===== config.mk =====
export PLATFORM = ihp-sg13g2
export DESIGN_NAME = mio_bus_responder
export DESIGN_NICKNAME = d
export VERILOG_FILES = /design/src/rtl/mio_bus_responder_pkg.sv /design/src/rtl/mio_bus_responder_counter.sv /design/src/rtl/mio_bus_responder.sv
export SDC_FILE = /design/constraint.sdc
export NUM_CORES = 1
export LEC_CHECK = 0
export ABC_AREA = 0
export BUFFER_PORTS_ARGS = -buffer_cell sg13g2_buf_2
export CAP_MARGIN = 20
export CORE_ASPECT_RATIO = 2
export CORE_MARGIN = 20
export CORE_UTILIZATION = 49
export CTS_CLUSTER_DIAMETER = 60
export CTS_CLUSTER_SIZE = 6
export DETAILED_ROUTE_END_ITERATION = 8
export PLACE_DENSITY = 0.81
export SLEW_MARGIN = 40
export SYNTH_ARGS = -nofsm -noshare
export SYNTH_HDL_FRONTEND = slang
export SYNTH_SLANG_ARGS = --single-unit

===== constraint.sdc =====
create_clock -name clk -period 2.9 [get_ports clk]
set_input_delay 0.145 -clock clk [delete_from_list [all_inputs] [get_ports clk]]
set_output_delay 0.145 -clock clk [all_outputs]
set_load 0.005 [all_outputs]

===== src/rtl/mio_bus_responder_pkg.sv =====
// Shared constants for the MEM-stage responder: region codes, base addresses,
// state encodings and the address decode helper.
package mio_bus_responder_pkg;

  localparam logic [3:0] MIO_REGION_RAM  = 4'h0;
  localparam logic [3:0] MIO_REGION_GPIO = 4'hE;
  localparam logic [3:0] MIO_REGION_CNT  = 4'hF;

  localparam logic [31:0] MIO_BASE_RAM  = 32'h0000_0000;
  localparam logic [31:0] MIO_BASE_GPIO = 32'hE000_0000;
  localparam logic [31:0] MIO_BASE_CNT  = 32'hF000_0000;
  localparam logic [31:0] MIO_ERR_ADDR  = 32'hF000_0004;

  localparam logic [1:0] MIO_S_IDLE   = 2'd0;
  localparam logic [1:0] MIO_S_ACCESS = 2'd1;
  localparam logic [1:0] MIO_S_WAIT   = 2'd2;
  localparam logic [1:0] MIO_S_DONE   = 2'd3;

  typedef enum logic [1:0] {
    RGN_RAM  = 2'd0,
    RGN_GPIO = 2'd1,
    RGN_CNT  = 2'd2,
    RGN_NONE = 2'd3
  } mio_rgn_e;

  function automatic mio_rgn_e mio_decode(input logic [31:0] addr);
    mio_rgn_e rgn;
    case (addr[31:28])
      MIO_REGION_RAM:  rgn = RGN_RAM;
      MIO_REGION_GPIO: rgn = RGN_GPIO;
      MIO_REGION_CNT:  rgn = RGN_CNT;
      default:         rgn = RGN_NONE;
    endcase
    return rgn;
  endfunction

endpackage


===== src/rtl/mio_bus_responder_counter.sv =====
// mio_counter: free-running 32-bit counter with a load port; a load takes
// priority over the increment in the same cycle, and the count wraps to 0.
module mio_counter
  import mio_bus_responder_pkg::*;
(
  input  logic        i_clk,
  input  logic        i_rst,
  input  logic        i_load,
  input  logic [31:0] i_load_val,
  output logic [31:0] o_count
);

  logic [31:0] r_count;

  // count register: load wins, otherwise increment with natural wrap
  always_ff @(posedge i_clk) begin
    if (i_rst) begin
      r_count <= 32'd0;
    end else if (i_load) begin
      r_count <= i_load_val;
    end else begin
      r_count <= r_count + 32'd1;
    end
  end

  assign o_count = r_count;

endmodule


===== src/rtl/mio_bus_responder.sv =====
// mio_bus_responder: responder for the CPU MEM-stage handshake, decoding RAM,
// GPIO and counter. Define MIO_BUS_ERR_EN to add bus_err and err_addr (0xF0000004).
module mio_bus_responder
  import mio_bus_responder_pkg::*;
#(
  parameter int RAM_LAT = 1,
  parameter int LED_W   = 16,
  parameter int SW_W    = 16
) (
  input  logic             clk,
  input  logic             rst,
  input  logic             mem_req,
  input  logic             mem_we,
  input  logic [31:0]      mem_addr,
  input  logic [31:0]      mem_wdata,
  output logic [31:0]      mem_rdata,
  output logic             MIO_ready,
  output logic [29:0]      ram_addr,
  output logic             ram_we,
  output logic [31:0]      ram_wdata,
  input  logic [31:0]      ram_rdata,
  input  logic [SW_W-1:0]  sw_in,
  output logic [LED_W-1:0] led_out
`ifdef MIO_BUS_ERR_EN
  ,
  output logic             bus_err
`endif
);

  localparam logic [2:0] WAIT_INIT    = (RAM_LAT > 0) ? 3'(RAM_LAT - 1) : 3'd0;
  localparam bit         RAM_HAS_WAIT = (RAM_LAT > 0);

  logic [1:0]       r_state;
  logic [1:0]       w_state_nxt;
  mio_rgn_e         r_rgn;
  mio_rgn_e         w_req_rgn;
  logic             r_we;
  logic [31:0]      r_wdata;
  logic [2:0]       r_wait_cnt;
  logic [31:0]      r_mem_rdata;
  logic             r_mio_ready;
  logic [29:0]      r_ram_addr;
  logic             r_ram_we;
  logic [31:0]      r_ram_wdata;
  logic [LED_W-1:0] r_led;
  logic [31:0]      w_count;
  logic             w_cnt_load;
  logic [31:0]      w_rd_val;
  logic [31:0]      w_sw_ext;
  logic             w_err_sel;
  logic [31:0]      w_err_word;
  logic             w_req_take;
  logic             w_enter_done;

  assign w_req_rgn    = mio_decode(mem_addr);
  assign w_req_take   = (r_state == MIO_S_IDLE) && mem_req;
  assign w_enter_done = (w_state_nxt == MIO_S_DONE);
  assign w_sw_ext     = 32'(sw_in);
  assign w_cnt_load   = (r_state == MIO_S_ACCESS) && r_we && (r_rgn == RGN_CNT) && !w_err_sel;

  mio_counter u_counter (
    .i_clk      (clk),
    .i_rst      (rst),
    .i_load     (w_cnt_load),
    .i_load_val (r_wdata),
    .o_count    (w_count)
  );

  // next-state decode for the access sequencer
  always_comb begin
    w_state_nxt = r_state;
    case (r_state)
      MIO_S_IDLE: begin
        if (mem_req) w_state_nxt = MIO_S_ACCESS;
        else         w_state_nxt = MIO_S_IDLE;
      end
      MIO_S_ACCESS: begin
        if ((r_rgn == RGN_RAM) && RAM_HAS_WAIT) w_state_nxt = MIO_S_WAIT;
        else                                    w_state_nxt = MIO_S_DONE;
      end
      MIO_S_WAIT: begin
        if (r_wait_cnt == 3'd0) w_state_nxt = MIO_S_DONE;
        else                    w_state_nxt = MIO_S_WAIT;
      end
      MIO_S_DONE: w_state_nxt = MIO_S_IDLE;
      default:    w_state_nxt = MIO_S_IDLE;
    endcase
  end

  // read data source for the region being accessed
  always_comb begin
    w_rd_val = 32'd0;
    case (r_rgn)
      RGN_RAM:  w_rd_val = ram_rdata;
      RGN_GPIO: w_rd_val = w_sw_ext;
      RGN_CNT: begin
        if (w_err_sel) w_rd_val = w_err_word;
        else           w_rd_val = w_count;
      end
      default:  w_rd_val = 32'd0;
    endcase
  end

  // sequencer state, request latch, RAM strobes and completion outputs
  always_ff @(posedge clk) begin
    if (rst) begin
      r_state     <= MIO_S_IDLE;
      r_rgn       <= RGN_RAM;
      r_we        <= 1'b0;
      r_wdata     <= 32'd0;
      r_wait_cnt  <= 3'd0;
      r_mem_rdata <= 32'd0;
      r_mio_ready <= 1'b0;
      r_ram_addr  <= 30'd0;
      r_ram_we    <= 1'b0;
      r_ram_wdata <= 32'd0;
      r_led       <= '0;
    end else begin
      r_state     <= w_state_nxt;
      r_mio_ready <= w_enter_done;
      r_ram_we    <= 1'b0;
      if (w_req_take) begin
        r_rgn   <= w_req_rgn;
        r_we    <= mem_we;
        r_wdata <= mem_wdata;
        // RAM strobes are presented for the ACCESS cycle only
        if (w_req_rgn == RGN_RAM) begin
          r_ram_addr  <= mem_addr[31:2];
          r_ram_wdata <= mem_wdata;
          r_ram_we    <= mem_we;
        end
      end
      if (r_state == MIO_S_ACCESS) begin
        r_wait_cnt <= WAIT_INIT;
        if (r_we && (r_rgn == RGN_GPIO)) r_led <= r_wdata[LED_W-1:0];
      end else if ((r_state == MIO_S_WAIT) && (r_wait_cnt != 3'd0)) begin
        r_wait_cnt <= r_wait_cnt - 3'd1;
      end
      if (w_enter_done) r_mem_rdata <= r_we ? 32'd0 : w_rd_val;
    end
  end

`ifdef MIO_BUS_ERR_EN
  logic [31:0] r_addr;
  logic        r_fault;
  logic        r_bus_err;
  logic [31:0] r_err_addr;

  // fault detection and sticky capture of the last faulting address
  always_ff @(posedge clk) begin
    if (rst) begin
      r_addr     <= 32'd0;
      r_fault    <= 1'b0;
      r_bus_err  <= 1'b0;
      r_err_addr <= 32'd0;
    end else begin
      if (w_req_take) begin
        r_addr  <= mem_addr;
        r_fault <= (w_req_rgn == RGN_NONE) || (mem_addr[1:0] != 2'b00);
      end
      if ((r_state == MIO_S_ACCESS) && r_fault) r_err_addr <= r_addr;
      r_bus_err <= w_enter_done && r_fault;
    end
  end

  assign bus_err    = r_bus_err;
  assign w_err_sel  = (r_rgn == RGN_CNT) && (r_addr[27:2] == 26'd1);
  assign w_err_word = r_err_addr;
`else
  logic w_unused;

  assign w_unused   = ^mem_addr[1:0];
  assign w_err_sel  = 1'b0;
  assign w_err_word = 32'd0;
`endif

  assign mem_rdata = r_mem_rdata;
  assign MIO_ready = r_mio_ready;
  assign ram_addr  = r_ram_addr;
  assign ram_we    = r_ram_we;
  assign ram_wdata = r_ram_wdata;
  assign led_out   = r_led;

endmodule


Word level (Yosys, flattened, before mapping)
Index checks and enable logic that the tools add are counted.
- output and inout port bits: 112
- register bits after elaboration: 184
- input bits: 116
- word-level logic and storage cells: 47
- bitwise gates (word level): 2
- add/subtract/negate cells: 2
- mux-type cells: 8
- reduce and logical (&&, ||, !) cells: 15
- equal/unequal tests: 8
- operators with widths (operator ; count):
    32-bit one-hot mux with 3 select lines ; 1
    32-bit 2-to-1 mux ; 2
    32-bit by 1-bit adder with 32-bit output (second input constant) ; 1
    2-bit equality test (second input constant) ; 4
    4-bit equality test (second input constant) ; 2
    2-bit one-hot mux with 4 select lines ; 1
    2-bit logical NOT ; 3
    2-bit one-hot mux with 3 select lines ; 1
    1-bit logical AND ; 5
    2-bit by 1-bit equality test with 1-bit output (second input constant) ; 2
    4-bit logical NOT ; 1
    2-bit AND reduction ; 2
    3-bit logical NOT ; 1
    1-bit 2-to-1 mux ; 3
    3-bit nonzero test ; 1
    3-bit OR reduction ; 1
    3-bit by 1-bit subtractor with 3-bit output (second input constant) ; 1
    1-bit NOT ; 2
    2-bit OR reduction ; 1

Logic depth before layout (Yosys ltp)
Gate-level depths: netlist (run 1).
- word-level depth: 5
- mapped depth: 8
- gate-level depth less buffers: 5

By module
From an unflattened synthesis (run 1), not the netlist that was laid out.
- cell total of the unflattened synthesis: 972
- area, all modules: 16501.8 µm²
- by module, submodules not included (module ; cells an instance ; area an instance (µm²) ; times used ; sequential area each (µm²)):
    mio_bus_responder ; 758 ; 13098.0 ; 1 ; 7446.3
    mio_counter ; 214 ; 3403.8 ; 1 ; 1567.6

Least setup slack after synthesis (run 1)
OpenSTA, ideal clock, no wires.
- path kind: flip-flop to flip-flop
- start point: register u_counter.r_count[0], in the netlist u_counter.o_count[0]
- end point: register u_counter.r_count[29], in the netlist u_counter.o_count[29]
- path buffers: 3
- clock period less this slack: 1220 ps
- data required time: 2772 ps
- data arrival time: 1092 ps
- cell stages (with the launch flop): 9
- setup time: 128 ps
- path slack: 1680 ps
- cells stage by stage: dfrbpq_1 buf_8 nand4_1 buf_4 or3_2 buf_2 nor4_1 xnor2_1 a21oi_1
- longest elaborated chain between the ends: 2
- ends and longest elaborated chain (item ; line ; text):
    start, declared ; mio_bus_responder_counter.sv:13 ; logic [31:0] r_count;
    start signal, assigned ; mio_bus_responder_counter.sv:20 ; r_count <= i_load_val;
    start signal, assigned ; mio_bus_responder_counter.sv:22 ; r_count <= r_count + 32'd1;
    32-bit by 1-bit adder with 32-bit output ; mio_bus_responder_counter.sv:22 ;
    32-bit 2-to-1 mux ; mio_bus_responder_counter.sv:19 ; end else if (i_load) begin
No other way between the ends.
A chain may end at the register's enable or synchronous reset.

Worst setup path in the final report (run 1)
- start point: register u_counter.r_count[0], in the netlist u_counter.o_count[0]
- end point: register u_counter.r_count[31], in the netlist u_counter.o_count[31]
The elaborated chain is that of the path after synthesis.

==> impl.org, run 1 <==
** Finish
- Non-filler instance count after layout :: between 1000 and 1500
- Of the cells placed in the final design, the portion with a size suffix greater than 1 is approximately a fifth.
- Area Growth Syn to Fin :: 36.8%
- Fin util :: a little under 70%
- Antenna Diode Count :: 0
- Filler cell count in the final layout :: 1444
- After the last flow step, the layout net total stands at around 1600.

** Floorplan
- The floorplan step defined a die boundary enclosing 49700 sq um.
- Site Rows :: 66
- Die Y :: 296 um
- DIE WIDTH :: 168 um
- For this configuration, the core starts out at a cell density of 50.3%.
- The flow inserted 0 tap cells.
- In this run the count of I/O pins placed on the die edge is ~230.
- In this run the standard cell core region covers 31900 sq um.

** Synth
- Summing every instance area after synthesis gives about 16000 sq um.
- Top-area cell type share of the netlist area :: 56.2%
- Dividing the synthesized area by the synthesized cell count gives ~17 sq um.
- The synthesized design contains approximately 180 register bits.
- Biggest area consumer among synthesized cells :: dfrbpq_1
- After synthesis, flip-flops and latches occupy between 50% and 60% of the total area.
- Most instantiated cells after synthesis :: nand2_1, dfrbpq_1, a21oi_1, buf_1, mux2_1
- Dominant synthesized flop cell :: dfrbpq_1
- Cell count after synthesis :: 951
- Number of different library cells in the post-synthesis netlist :: 32
- By instance count, the leading cell after synthesis is nand2_1.
- Ranked by total cell area, the synthesized netlist is headed by dfrbpq_1, nand2_1, a21oi_1.
- Yosys warning count :: 1

** Clock tree
- Worst-Skew Late Latency :: ~0.37 ns
- TritonCTS clock tree :: built
- CTS Buf Count :: 49
- The clock passes through at most 3 buffers.
- Number of hold buffers added after cts :: 60
- Setup repair bufs after CTS :: 0
- Clock-pin slew was measured on the worst setup and hold paths at 0.03 ns.
- In this run the clock root is driven by a buf_8.
- Number of resized instances in the post-cts repair step :: 0
- H-tree levels :: 5
- CTS sink count :: about 180

** Setup path
- Crit path kind :: register to register
- Setup slack, reg-to-reg :: 1.19 ns
- The endpoint identified for the worst register-to-register timing path is u_counter.o_count[31]$_SDFF_PP0_.
- The worst setup path is captured at a register.
- The startpoint identified for the worst register-to-register timing path is u_counter.o_count[0]$_SDFF_PP0_.
- Along the worst path, the maximum fanout reaches 8.
- At the worst endpoint, the required time is 3.14 ns.
- The worst setup path is launched from a register.
- Counting cells, the worst reg-to-reg path comes to 5.
- Data arrives at the worst endpoint at 1.95 ns.

** Route
- DRT Pass-1 Iters :: 5
- In the routed layout, each cell is associated on average with a via count of roughly 5.5.
- Iteration-0 DRC Markers :: 527
- After detailed routing, the number of remaining DRC violations is 0.
- Avg WL per Cell :: 24.9 um
- Once detail routing completed, the nets flagged for antenna violations numbered 0.
- Summed over all layers, the routed wires come to 37100 um.
- Summing over every cut layer, the via total after detailed routing is 8164.

** Run status
- The flow ran to the end, but the final reports show violations.
- Failing checks :: fanout limit

** Placement
- The wire-length estimate of the detail-placed layout is 26900 um.
- After detailed placement, the design holds a cell count of about 1400.
- The congestion estimate from routability-driven global placement came to 0.569.
- During placement, the flow inserted port buffers numbering between 200 and 250.

** STA
- Final count of negative-setup-slack endpoints :: 0
- The number of max-fanout violations in the final report was 1.
- Unrepaired setup endpoints after global routing :: no
- Transition time at the pin with the least slew margin :: approximately 0.42 ns
- Final critical-path share of the clock period :: 58.9%
- The max-slew violation total from the final report came to 0.
- Final hold analysis gives a worst-case slack of 0.0711 ns.
- Final critical delay including setup and external delays :: about 1.7 ns
- Slew headroom :: 83.4%
- Fmax :: a little under 600 MHz
- For the final routed database, the setup TNS stands at 0 ns.
- On the final layout, the worst clock skew is 0.00519 ns.
- The number of hold-slack violations in the final timing report came to 0.

** Power
- Pwr/cell area :: around 300 nW/um^2
- Power after layout :: 6.57 mW
- IR analysis of the VDD net gives a maximum drop of 8.44 mV.
- For this design the static power due to leakage is 774 nW.

** Min path
- For hold timing, the worst endpoint is mem_rdata[16]$_SDFFE_PP0P_.
- In this run the most critical hold path is launched from ram_rdata[16].
- Counting instances, the worst hold path has a depth of 4.
- Class of the worst hold path :: input port to register

** Global route
- First-pass GRT wire length :: 56700 um
- The number of global-route vias before repair came to 8304.
- For this run the aggregate overflow at the end of global routing stands at 0.
- The initial antenna violation count came to 0.
- GRT Util Overall :: 9.98%
- Largest net degree at the start of global routing :: 17

** Run
- The tool flagged a number of max-cap violations equal to 0.
-- metal layers --
metal / global-route usage, % / wire length, um
Metal5: 0 / 20
Metal4: 0.811 / 1860
Metal3: 14.0 / 15200
Metal2: 26.7 / 20100
-- flip-flops by register name (all words and copies together), names as in the netlist --
name / cells
mem_rdata: 32
r_wdata: 32
ram_wdata: 32
u_counter.o_count: 32
ram_addr: 30
led_out: 16
r_wait_cnt: 3
r_rgn: 2
r_state: 2
MIO_ready: 1
r_we: 1
ram_we: 1
-- final cells by class --
cell class	instances	area (sq um)	share of cell area [%]
clock buffer	49	1500	6.86
clock inverter	8	43.5	0.198
inverter	9	49.0	0.223
multi-input combinational	677	6300	28.7
sequential	184	9010	41.1
tie	184	1340	6.09
timing repair buffer	378	3700	16.8
-- worst max-delay path by stage --
stage                                    start                               end  cells past startpoint
6_report       u_counter.o_count[0]$_SDFF_PP0_  u_counter.o_count[31]$_SDFF_PP0_                      5
5_1_grt                  r_rgn[0]$_SDFFE_PP0P_        mem_rdata[29]$_SDFFE_PP0P_                      8
4_1_cts        u_counter.o_count[0]$_SDFF_PP0_  u_counter.o_count[31]$_SDFF_PP0_                      5
3_5_place_dp   u_counter.o_count[0]$_SDFF_PP0_  u_counter.o_count[31]$_SDFF_PP0_                      5
3_3_place_gp   u_counter.o_count[0]$_SDFF_PP0_  u_counter.o_count[31]$_SDFF_PP0_                      5
2_1_floorplan  u_counter.o_count[0]$_SDFF_PP0_  u_counter.o_count[29]$_SDFF_PP0_                      8
-- critical path, cell delays in order (launching register included) --
cell and delay, ns:
dfrbpq_1 0.24, nand4_1 0.36, nor4_2 0.44, nand4_1 0.27, xor2_1 0.15, a21oi_1 0.10
-- logic make-up (layout without fill, tap and decap cells) --
family / Yosys count / in the layout / share of synthesized area (%)
and+or+nand+nor: 412 / 412 / 21.4
DFF: 184 / 184 / 56.2
muxes: 32 / 32 / 3.62
buffers and inverters: 89 / 444 / 4.45
xor gates and xnor gates: 26 / 26 / 2.35
other: 1 / 184 / 0.0453
AOI/OAI and AO/OA: 207 / 207 / 11.9
-- cell usage in the layout (no fill, tap or decap), types with 19 or more instances in the layout --
| cell type | count |
|---|---|
| nor3_1 | 22 |
| a21oi_1 | 168 |
| buf_2 | 225 |
| mux2_1 | 32 |
| buf_8 | 33 |
| or3_1 | 19 |
| nor2_1 | 30 |
| buf_1 | 93 |
| o21ai_1 | 21 |
| tiehi | 184 |
| nand3_1 | 31 |
| nand2_1 | 254 |
| dfrbpq_1 | 184 |
| dlygate4sd3_1 | 60 |
-- power by group --
group	switching, mW	internal, mW
registers	0.0442	3.57
clock network	0.807	1.64
logic	0.264	0.232
total	1.11	5.45
-- metrics by stage --
step	instance area, sq um	setup WS [ns]
after floorplan	17400	1.68
after global placement	19400	1.23
after detailed placement	19400	1.24
after CTS	21900	1.21
after global routing	21900	1.08
final	21900	1.19
No activity file was read; power rests on OpenSTA's default activity.
==> inputs of run 2 (changes only) <==
--- a/config.mk
+++ b/config.mk
@@ -14,7 +14,7 @@
 export CTS_CLUSTER_DIAMETER = 60
 export CTS_CLUSTER_SIZE = 6
 export DETAILED_ROUTE_END_ITERATION = 8
-export PLACE_DENSITY = 0.81
+export PLACE_DENSITY = 0.84
 export SLEW_MARGIN = 40
 export SYNTH_ARGS = -nofsm -noshare
 export SYNTH_HDL_FRONTEND = slang
==> constraint.sdc (replaced) <==
create_clock -name clk -period 1.4 [get_ports clk]
set_input_delay 0.07 -clock clk [delete_from_list [all_inputs] [get_ports clk]]
set_output_delay 0.07 -clock clk [all_outputs]
set_load 0.005 [all_outputs]
==> run 2 against run 1 <==
  * Maximum frequency up 25%
  * Wire length up 2.1%
  * Clock power up 110%
  * Die area unchanged
  * Largest cell class unchanged
  * Highest routed layer unchanged
  * The run still ends with fanout limit unresolved
  * Combinational power up 130%
==> impl.org, run 2 (synthesis gave the netlist of run 1 again) <==
** STA
- Between clock sinks in the finished design, the worst skew comes to 0.0106 ns.
- The number of max-fanout violations in the final report was 1.
- For the pin with the worst max-slew slack, the measured transition is between 0.3 and 0.4 ns.
- Headroom to the max-slew limit came out at between 80% and 90%.
- The max-slew violation total from the final report came to 0.
- The number of hold-slack violations in the final timing report came to 0.
- Final critical delay including setup and external delays :: ~1.4 ns
- Derived from the worst setup path, the maximum achievable clock frequency is 731 MHz.
- Final critical-path share of the clock period :: 97.8%
- Final count of negative-setup-slack endpoints :: 0
- Sum of negative setup slack :: 0 ns
- Crit path setup slack, layout :: 0.0314 ns
- Min Hold Slack :: 0.0263 ns

** Clock tree
- CTS Buf Count :: 49
- CTS Root Buffer Type :: buf_8
- TritonCTS clock tree :: built
- CTS sink count :: between 150 and 200
- The H-tree was split into 5 levels.
- The later pin in the worst-skew pair is clocked with a latency of around 0.37 ns.
- The clock passes through at most 3 buffers.
- Clock transition at the registers of the reported paths :: 0.03 ns

** Finish
- With fillers left out, the area of the finished cells amounts to 22700 sq um.
- Area Growth Syn to Fin :: 41.5%
- Cells with a size suffix above 1 make up 20.0% of the layout.
- Net count of the finished layout :: 1660
- The filler cells instantiated in the layout total 1400.
- Antenna Diode Count :: 0
- Most frequent cells in the layout :: nand2_1, buf_2, dfrbpq_1, tiehi, a21oi_1
- Fin util :: 71.2%
- Footprint of the multi-input gates :: roughly 6300 sq um
- Non-filler instance count after layout :: 1550
- The library cell used most frequently in the layout, excluding fill and tap cells, is nand2_1.
- Sequential cell area :: roughly 9000 sq um

** Route
- Using the TritonRoute via totals, the vias-per-cell ratio works out to 5.48.
- Number of nets with antenna violations after detailed routing :: 0
- In the routed design, unresolved DRC markers number 0.
- Routed via count :: 8500
- Dividing the detail-routed wire length by the instance count gives 24.5 um.
- Total wire length after detailed routing :: 37900 um
- Iteration-0 DRC Markers :: ~590
- The pre-antenna-repair detailed-routing pass consisted of 5 iterations.

** Floorplan
- Die Footprint :: approximately 50000 sq um
- Site Rows :: 66
- From left edge to right edge, the die measures approximately 170 um.
- Die Y :: 296 um
- Count of inserted tapcells :: 0
- For this design the top-level I/O count stands at 228.
- Placeable Area :: between 30000 and 40000 sq um
- Effective utilization at floorplan :: between 50% and 60%

** Power
- Power spread over the standard cell area amounts to 603 nW/um^2.
- Power comes to 13.7 mW.
- Leakage :: between 700 and 800 nW
- IR analysis of the VDD net gives a maximum drop of 9.84 mV.

** Setup path
- The setup path with the least slack is of type register to register.
- Critical path capture point type :: register
- For the worst setup path, the data required time is between 1.5 and 2 ns.
- The worst setup path is launched from a register.
- In this run the register-to-register setup slack is 0.03 ns.
- Data on the critical path arrives at its endpoint at between 1.5 and 2 ns.
- Of all nets on the critical path, the largest fanout is 3.
- Startpoint of the most critical register-to-register path :: u_counter.o_count[9]$_SDFF_PP0_
- The number of cells on the worst reg-to-reg path is 6.
- In this run the critical register-to-register path is captured at u_counter.o_count[22]$_SDFF_PP0_.

** Min path
- The path with the worst hold slack has its endpoint at r_rgn[1]$_SDFFE_PP0P_.
- In this run the most critical hold path is launched from mem_addr[29].
- Class of the worst hold path :: input port to register
- Worst hold path depth :: 4

** Global route
- GRT Util Overall :: 10.2%
- Summed over all layers, the global routing overflow is 0.
- Via count of the first global-routing pass :: 8509
- Largest net degree at the start of global routing :: 17
- The first global-routing pass estimated roughly 58000 um of wire.
- Number of antenna violations at the first check in global routing :: 0

** Run status
- Failing checks :: fanout limit
- The flow ran to the end, but the final reports show violations.

** Run
- Total of max-cap violations :: 0

** Placement
- In this run the tool buffered the top-level ports with roughly 230 buffer cells.
- Once detailed placement completed, the half-perimeter wirelength came to 27400 um.
- Prior to clock tree synthesis, the placed netlist has a worst setup slack of ~0.066 ns.
- The number of placed instances, taps included, is ~1400.
- The congestion estimate from routability-driven global placement came to around 0.56.
- Once placement finished, the instance area stood at 19700 sq um.
==> run 2: changes by cell type in the layout (fill, tap and decap cells not counted) <==
cell / previous run / this run
nor2b_2: 0 / 1
nor4_2: 2 / 4
and2_1: 9 / 7
and2_2: 0 / 2
dlygate4sd3_1: 60 / 79
nor4_1: 10 / 8
buf_2: 225 / 244
buf_1: 93 / 110
buf_4: 0 / 4
nor2b_1: 4 / 3
buf_8: 33 / 35
==> run 2: where the power goes <==
group,internal (mW),switching (mW),total [mW]
logic,0.539,0.578,1.12
registers,7.40,0.0844,7.49
clock network,3.41,1.66,5.07
total,11.3,2.32,13.7
==> run 2: timing repair <==
| item | 4_1_cts | 5_1_grt |
|---|---|---|
| setup buffers | 0 | 6 |
| setup endpoints to repair | 0 | 64 |
| resized for setup | 0 | 9 |
| hold endpoints to repair | 111 | 0 |
| hold buffers | 79 | 0 |
==> run 2: layer usage <==
metal	vias up	global-route usage, %	wire length, um
Metal4	2	0.378	1880
Metal2	3821	27.3	20500
Metal1	4390	-	-
Metal5	-	0	19
Metal3	287	14.6	15500
==> run 2: layout make-up <==
cell class	instances	area share, %
flip-flops and latches	184	39.7
multi-input cells	677	27.9
repair buffers	439	19.4
clock buffers	49	6.63
tie cells	184	5.89
inverters	9	0.216
clock inverters	8	0.192
==> run 2: critical path, stage by stage, from the launching register on <==
cell and delay, ns:
dfrbpq_1 0.19, nand3_1 0.19, buf_1 0.12, nor4_1 0.33
nand4_1 0.20, xor2_1 0.13, a21oi_1 0.08
==> run 2: worst max-delay path by stage <==
| stage | from | end | slack (ns) | cells past startpoint |
|---|---|---|---|---|
| 3_5_place_dp | r_state[0]$_SDFF_PP0_ | ram_addr[21]$_SDFFE_PP0P_ | 0.07 | 7 |
| 4_1_cts | u_counter.o_count[13]$_SDFF_PP0_ | u_counter.o_count[28]$_SDFF_PP0_ | 0.05 | 6 |
| 3_3_place_gp | u_counter.o_count[11]$_SDFF_PP0_ | u_counter.o_count[28]$_SDFF_PP0_ | 0.11 | 6 |
| 5_1_grt | u_counter.o_count[9]$_SDFF_PP0_ | u_counter.o_count[29]$_SDFF_PP0_ | -0.02 | 6 |
| 2_1_floorplan | u_counter.o_count[0]$_SDFF_PP0_ | u_counter.o_count[29]$_SDFF_PP0_ | 0.18 | 8 |
| 6_report | u_counter.o_count[9]$_SDFF_PP0_ | u_counter.o_count[22]$_SDFF_PP0_ | 0.03 | 6 |
==> inputs of run 3 (changes only) <==
--- a/config.mk
+++ b/config.mk
@@ -10,11 +10,12 @@
 export CAP_MARGIN = 20
 export CORE_ASPECT_RATIO = 2
 export CORE_MARGIN = 20
-export CORE_UTILIZATION = 49
+export CORE_UTILIZATION = 45
+export CTS_BUF_LIST = sg13g2_buf_4
 export CTS_CLUSTER_DIAMETER = 60
 export CTS_CLUSTER_SIZE = 6
 export DETAILED_ROUTE_END_ITERATION = 8
-export PLACE_DENSITY = 0.84
+export PLACE_DENSITY = 0.79
 export SLEW_MARGIN = 40
 export SYNTH_ARGS = -nofsm -noshare
 export SYNTH_HDL_FRONTEND = slang
==> run 3 against run 2 <==
  * The flow still finishes with violations (fanout limit)
  * Global-route usage fell by 0.74 points
  * Sequential power fell by 0.5%
  * Clock skew barely moved
  * Core utilization fell by 8.1 points
  * Critical path type unchanged
==> impl.org, run 3 (synthesis gave the netlist of run 1 again) <==
** Setup path
- Highest cell delay on the worst timing path :: 0.33 ns
- The worst setup path is captured at a register.
- At the worst endpoint, the required time is 1.68 ns.
- In this run the critical register-to-register path is captured at u_counter.o_count[22]$_SDFF_PP0_.
- Traced cell by cell, the critical path runs through nand3_1, nor4_1, nand4_1, xor2_1, a21oi_1.
- Setup slack, reg-to-reg :: 0.1 ns
- Kind of launch point of the worst setup path :: register
- Crit-path slowest cell :: nor4_1
- Counting cells, the worst reg-to-reg path comes to 5.
- The critical path contains buffers and inverters numbering 0 combined.
- Startpoint of the most critical register-to-register path :: u_counter.o_count[13]$_SDFF_PP0_
- The most critical setup path has its startpoint at u_counter.o_count[13]$_SDFF_PP0_.
- Crit path kind :: register to register
- Crit-path max FO :: 5
- Arrival @ worst endpoint :: 1.58 ns
- Broken down by cell family, the worst path's largest delay share belongs to simple AND/OR/NAND/NOR gates.

** Finish
- In the final layout, the share of cells above drive strength 1 is 19.8%.
- The area growth from synthesis to layout is 36.4%.
- Antenna Diode Count :: 0
- Fin util :: 63.1%
- Sequential cell area :: 9010 sq um
- Summing all non-filler instances in the final layout gives an area of ~22000 sq um.
- At the end of the flow, the number of nets in the layout was 1658.
- Filler cell count in the final layout :: about 1700
- The multi-input combinational cells in the finished layout cover a total of about 6300 sq um.
- Leaving out fill and tap cells, the most frequent cells in the layout are nand2_1, buf_2, dfrbpq_1, tiehi, a21oi_1.
- Most frequent standard cell in the layout excluding fill and tap cells :: nand2_1

** STA
- For the pin with the worst max-slew slack, the measured transition is 0.351 ns.
- Sum of negative setup slack :: 0 ns
- The max-slew violation total from the final report was 0.
- Number of hold-slack violations in the final timing report :: 0
- Setup violations remaining at the end of the flow were counted as 0.
- The worst path in the final design needs a cycle of between 1 and 1.5 ns, including I/O delays and setup.
- Final critical-path share of the clock period :: between 90% and 100%
- For this run, the top clock speed supported by timing is 767 MHz.
- Clock skew on the completed layout was measured at between 0.01 and 0.015 ns.
- Unrepaired setup endpoints after global routing :: no
- The worst pin sits at a relative slew slack of a little under nine tenths.
- The number of max-fanout violations in the final report is 1.
- Crit path setup slack, layout :: about 0.096 ns

** Route
- Number of nets with antenna violations after detailed routing :: 0
- Iteration-0 DRC Markers :: 440
- Total wire length after detailed routing :: 37600 um
- Dividing the detail-routed via count by the number of cells gives about 5.3.
- Before antenna repair, the detailed router went through 4 iterations.
- Across all layers, the routed design uses 8269 vias.
- Avg WL per Cell :: 24.3 um
- In the routed design, unresolved DRC markers number 0.

** Run
- Across the run, the number of max-cap violations was 0.

** Clock tree
- CTS Root Buffer Type :: buf_4
- The later pin in the worst-skew pair is clocked with a latency of 0.40 ns.
- Clock transition at the registers of the reported paths :: 0.05 ns
- CTS sink count :: 184
- TritonCTS built the clock tree.
- The H-tree was split into 5 levels.
- Deepest clock path buffer count :: 3
- CTS Buf Count :: 49

** Min path
- The min-delay analysis places its worst path in the category input port to register.
- The worst hold path passes through 5 cells.
- Endpoint of the worst hold path :: mem_rdata[6]$_SDFFE_PP0P_
- Start point of the worst hold path :: sw_in[6]

** Run status
- The final reports fail on fanout limit.
- The run finished, with violations left.

** Global route
- The initial antenna violation count came to 0.
- Largest net degree at the start of global routing :: 17
- First-pass GRT wire length :: ~57000 um
- Global routing consumed, over all layers together, 9.44% of the routing resources.
- For this run the aggregate overflow at the end of global routing stands at 0.
- Via count of the first global-routing pass :: 8368

** Placement
- After detailed placement, the total cell area comes to 19700 sq um.
- DP HPWL :: around 28000 um
- Timing analysis after detailed placement gives a worst setup slack of 0.0635 ns.
- Routability congestion estimate :: 0.584
- In this run the tool buffered the top-level ports with 225 buffer cells.

** Floorplan
- Once the floorplan was initialized, standard cells occupied 46.2% of the core.
- The floorplan step defined a die boundary enclosing about 53000 sq um.
- Measured along the x axis, the die boundary spans 173 um.
- Number of top-level pins :: 228
- The die is 307 um tall.
- After floorplanning, the core was divided into 69 placement rows.
- For this floorplan the total number of well-tap instances is 0.
- Placeable Area :: 34700 sq um

** Power
- Summed over all cells, the static leakage comes to 928 nW.
- In this run the power density over the cells is 512 nW/um^2.
- VDD sags by at most 22.8 mV.
[run 3: cell count changes in the layout (fill, tap and decap cells not counted), sizes merged]
cell / change
buf: -5
dlygate4sd3: +3
[run 3: repair_timing]
item                                    4_1_cts  5_1_grt
endpoints found under the setup margin        0       79
setup buffers                                 0        4
resized for setup                             0        9
hold buffers                                 82        0
hold endpoints to repair                    111        0
[run 3: tightest hold or removal path, cell delays in order]
cell     delay [ns]
buf_2          0.06
mux2_1         0.11
a22oi_1        0.07
or3_1          0.08
a21oi_1        0.05
[run 3: area by class of cell]
class | count | share of cell area [%]
flip-flops and latches | 184 | 41.2
multi-input cells | 677 | 28.9
repair buffers | 437 | 20.1
tie cells | 184 | 6.10
clock buffers | 49 | 3.25
inverters | 9 | 0.224
clock inverters | 8 | 0.199
[run 3: report_power, final]
part,total (mW),internal [mW],switching [mW]
logic,1.13,0.546,0.585
clock network,2.61,1.30,1.31
registers,7.45,7.37,0.0827
total,11.2,9.22,1.97
[run 3: metrics by stage]
| stage | power (mW) | std cells | hold WS [ns] |
|---|---|---|---|
| final | 11.2 | 1548 | 0.0764 |
| after CTS | 11.2 | 1544 | 0.0487 |
| after global routing | 11.6 | 1548 | 0.0383 |
| after global placement | 8.49 | 1405 | 0.239 |
| after detailed placement | 8.51 | 1405 | 0.242 |
| after floorplan | 8.11 | 1134 | 0.160 |
[run 3: worst max path at each step]
stage,end,slack (ns),depth (start not counted)
2_1_floorplan,u_counter.o_count[29]$_SDFF_PP0_,0.18,8
3_3_place_gp,u_counter.o_count[30]$_SDFF_PP0_,0.07,7
3_5_place_dp,u_counter.o_count[28]$_SDFF_PP0_,0.06,7
4_1_cts,u_counter.o_count[24]$_SDFF_PP0_,0.04,6
5_1_grt,ram_addr[19]$_SDFFE_PP0P_,0.002,7
6_report,u_counter.o_count[22]$_SDFF_PP0_,0.1,5
[run 3: metal layers]
metal   GRT usage, %  part of all wire, %  wire [um]
Metal5             0                0.011          4
Metal4         0.358                  3.7       1390
Metal3          13.5                   42      15700
Metal2          25.4                   54      20500
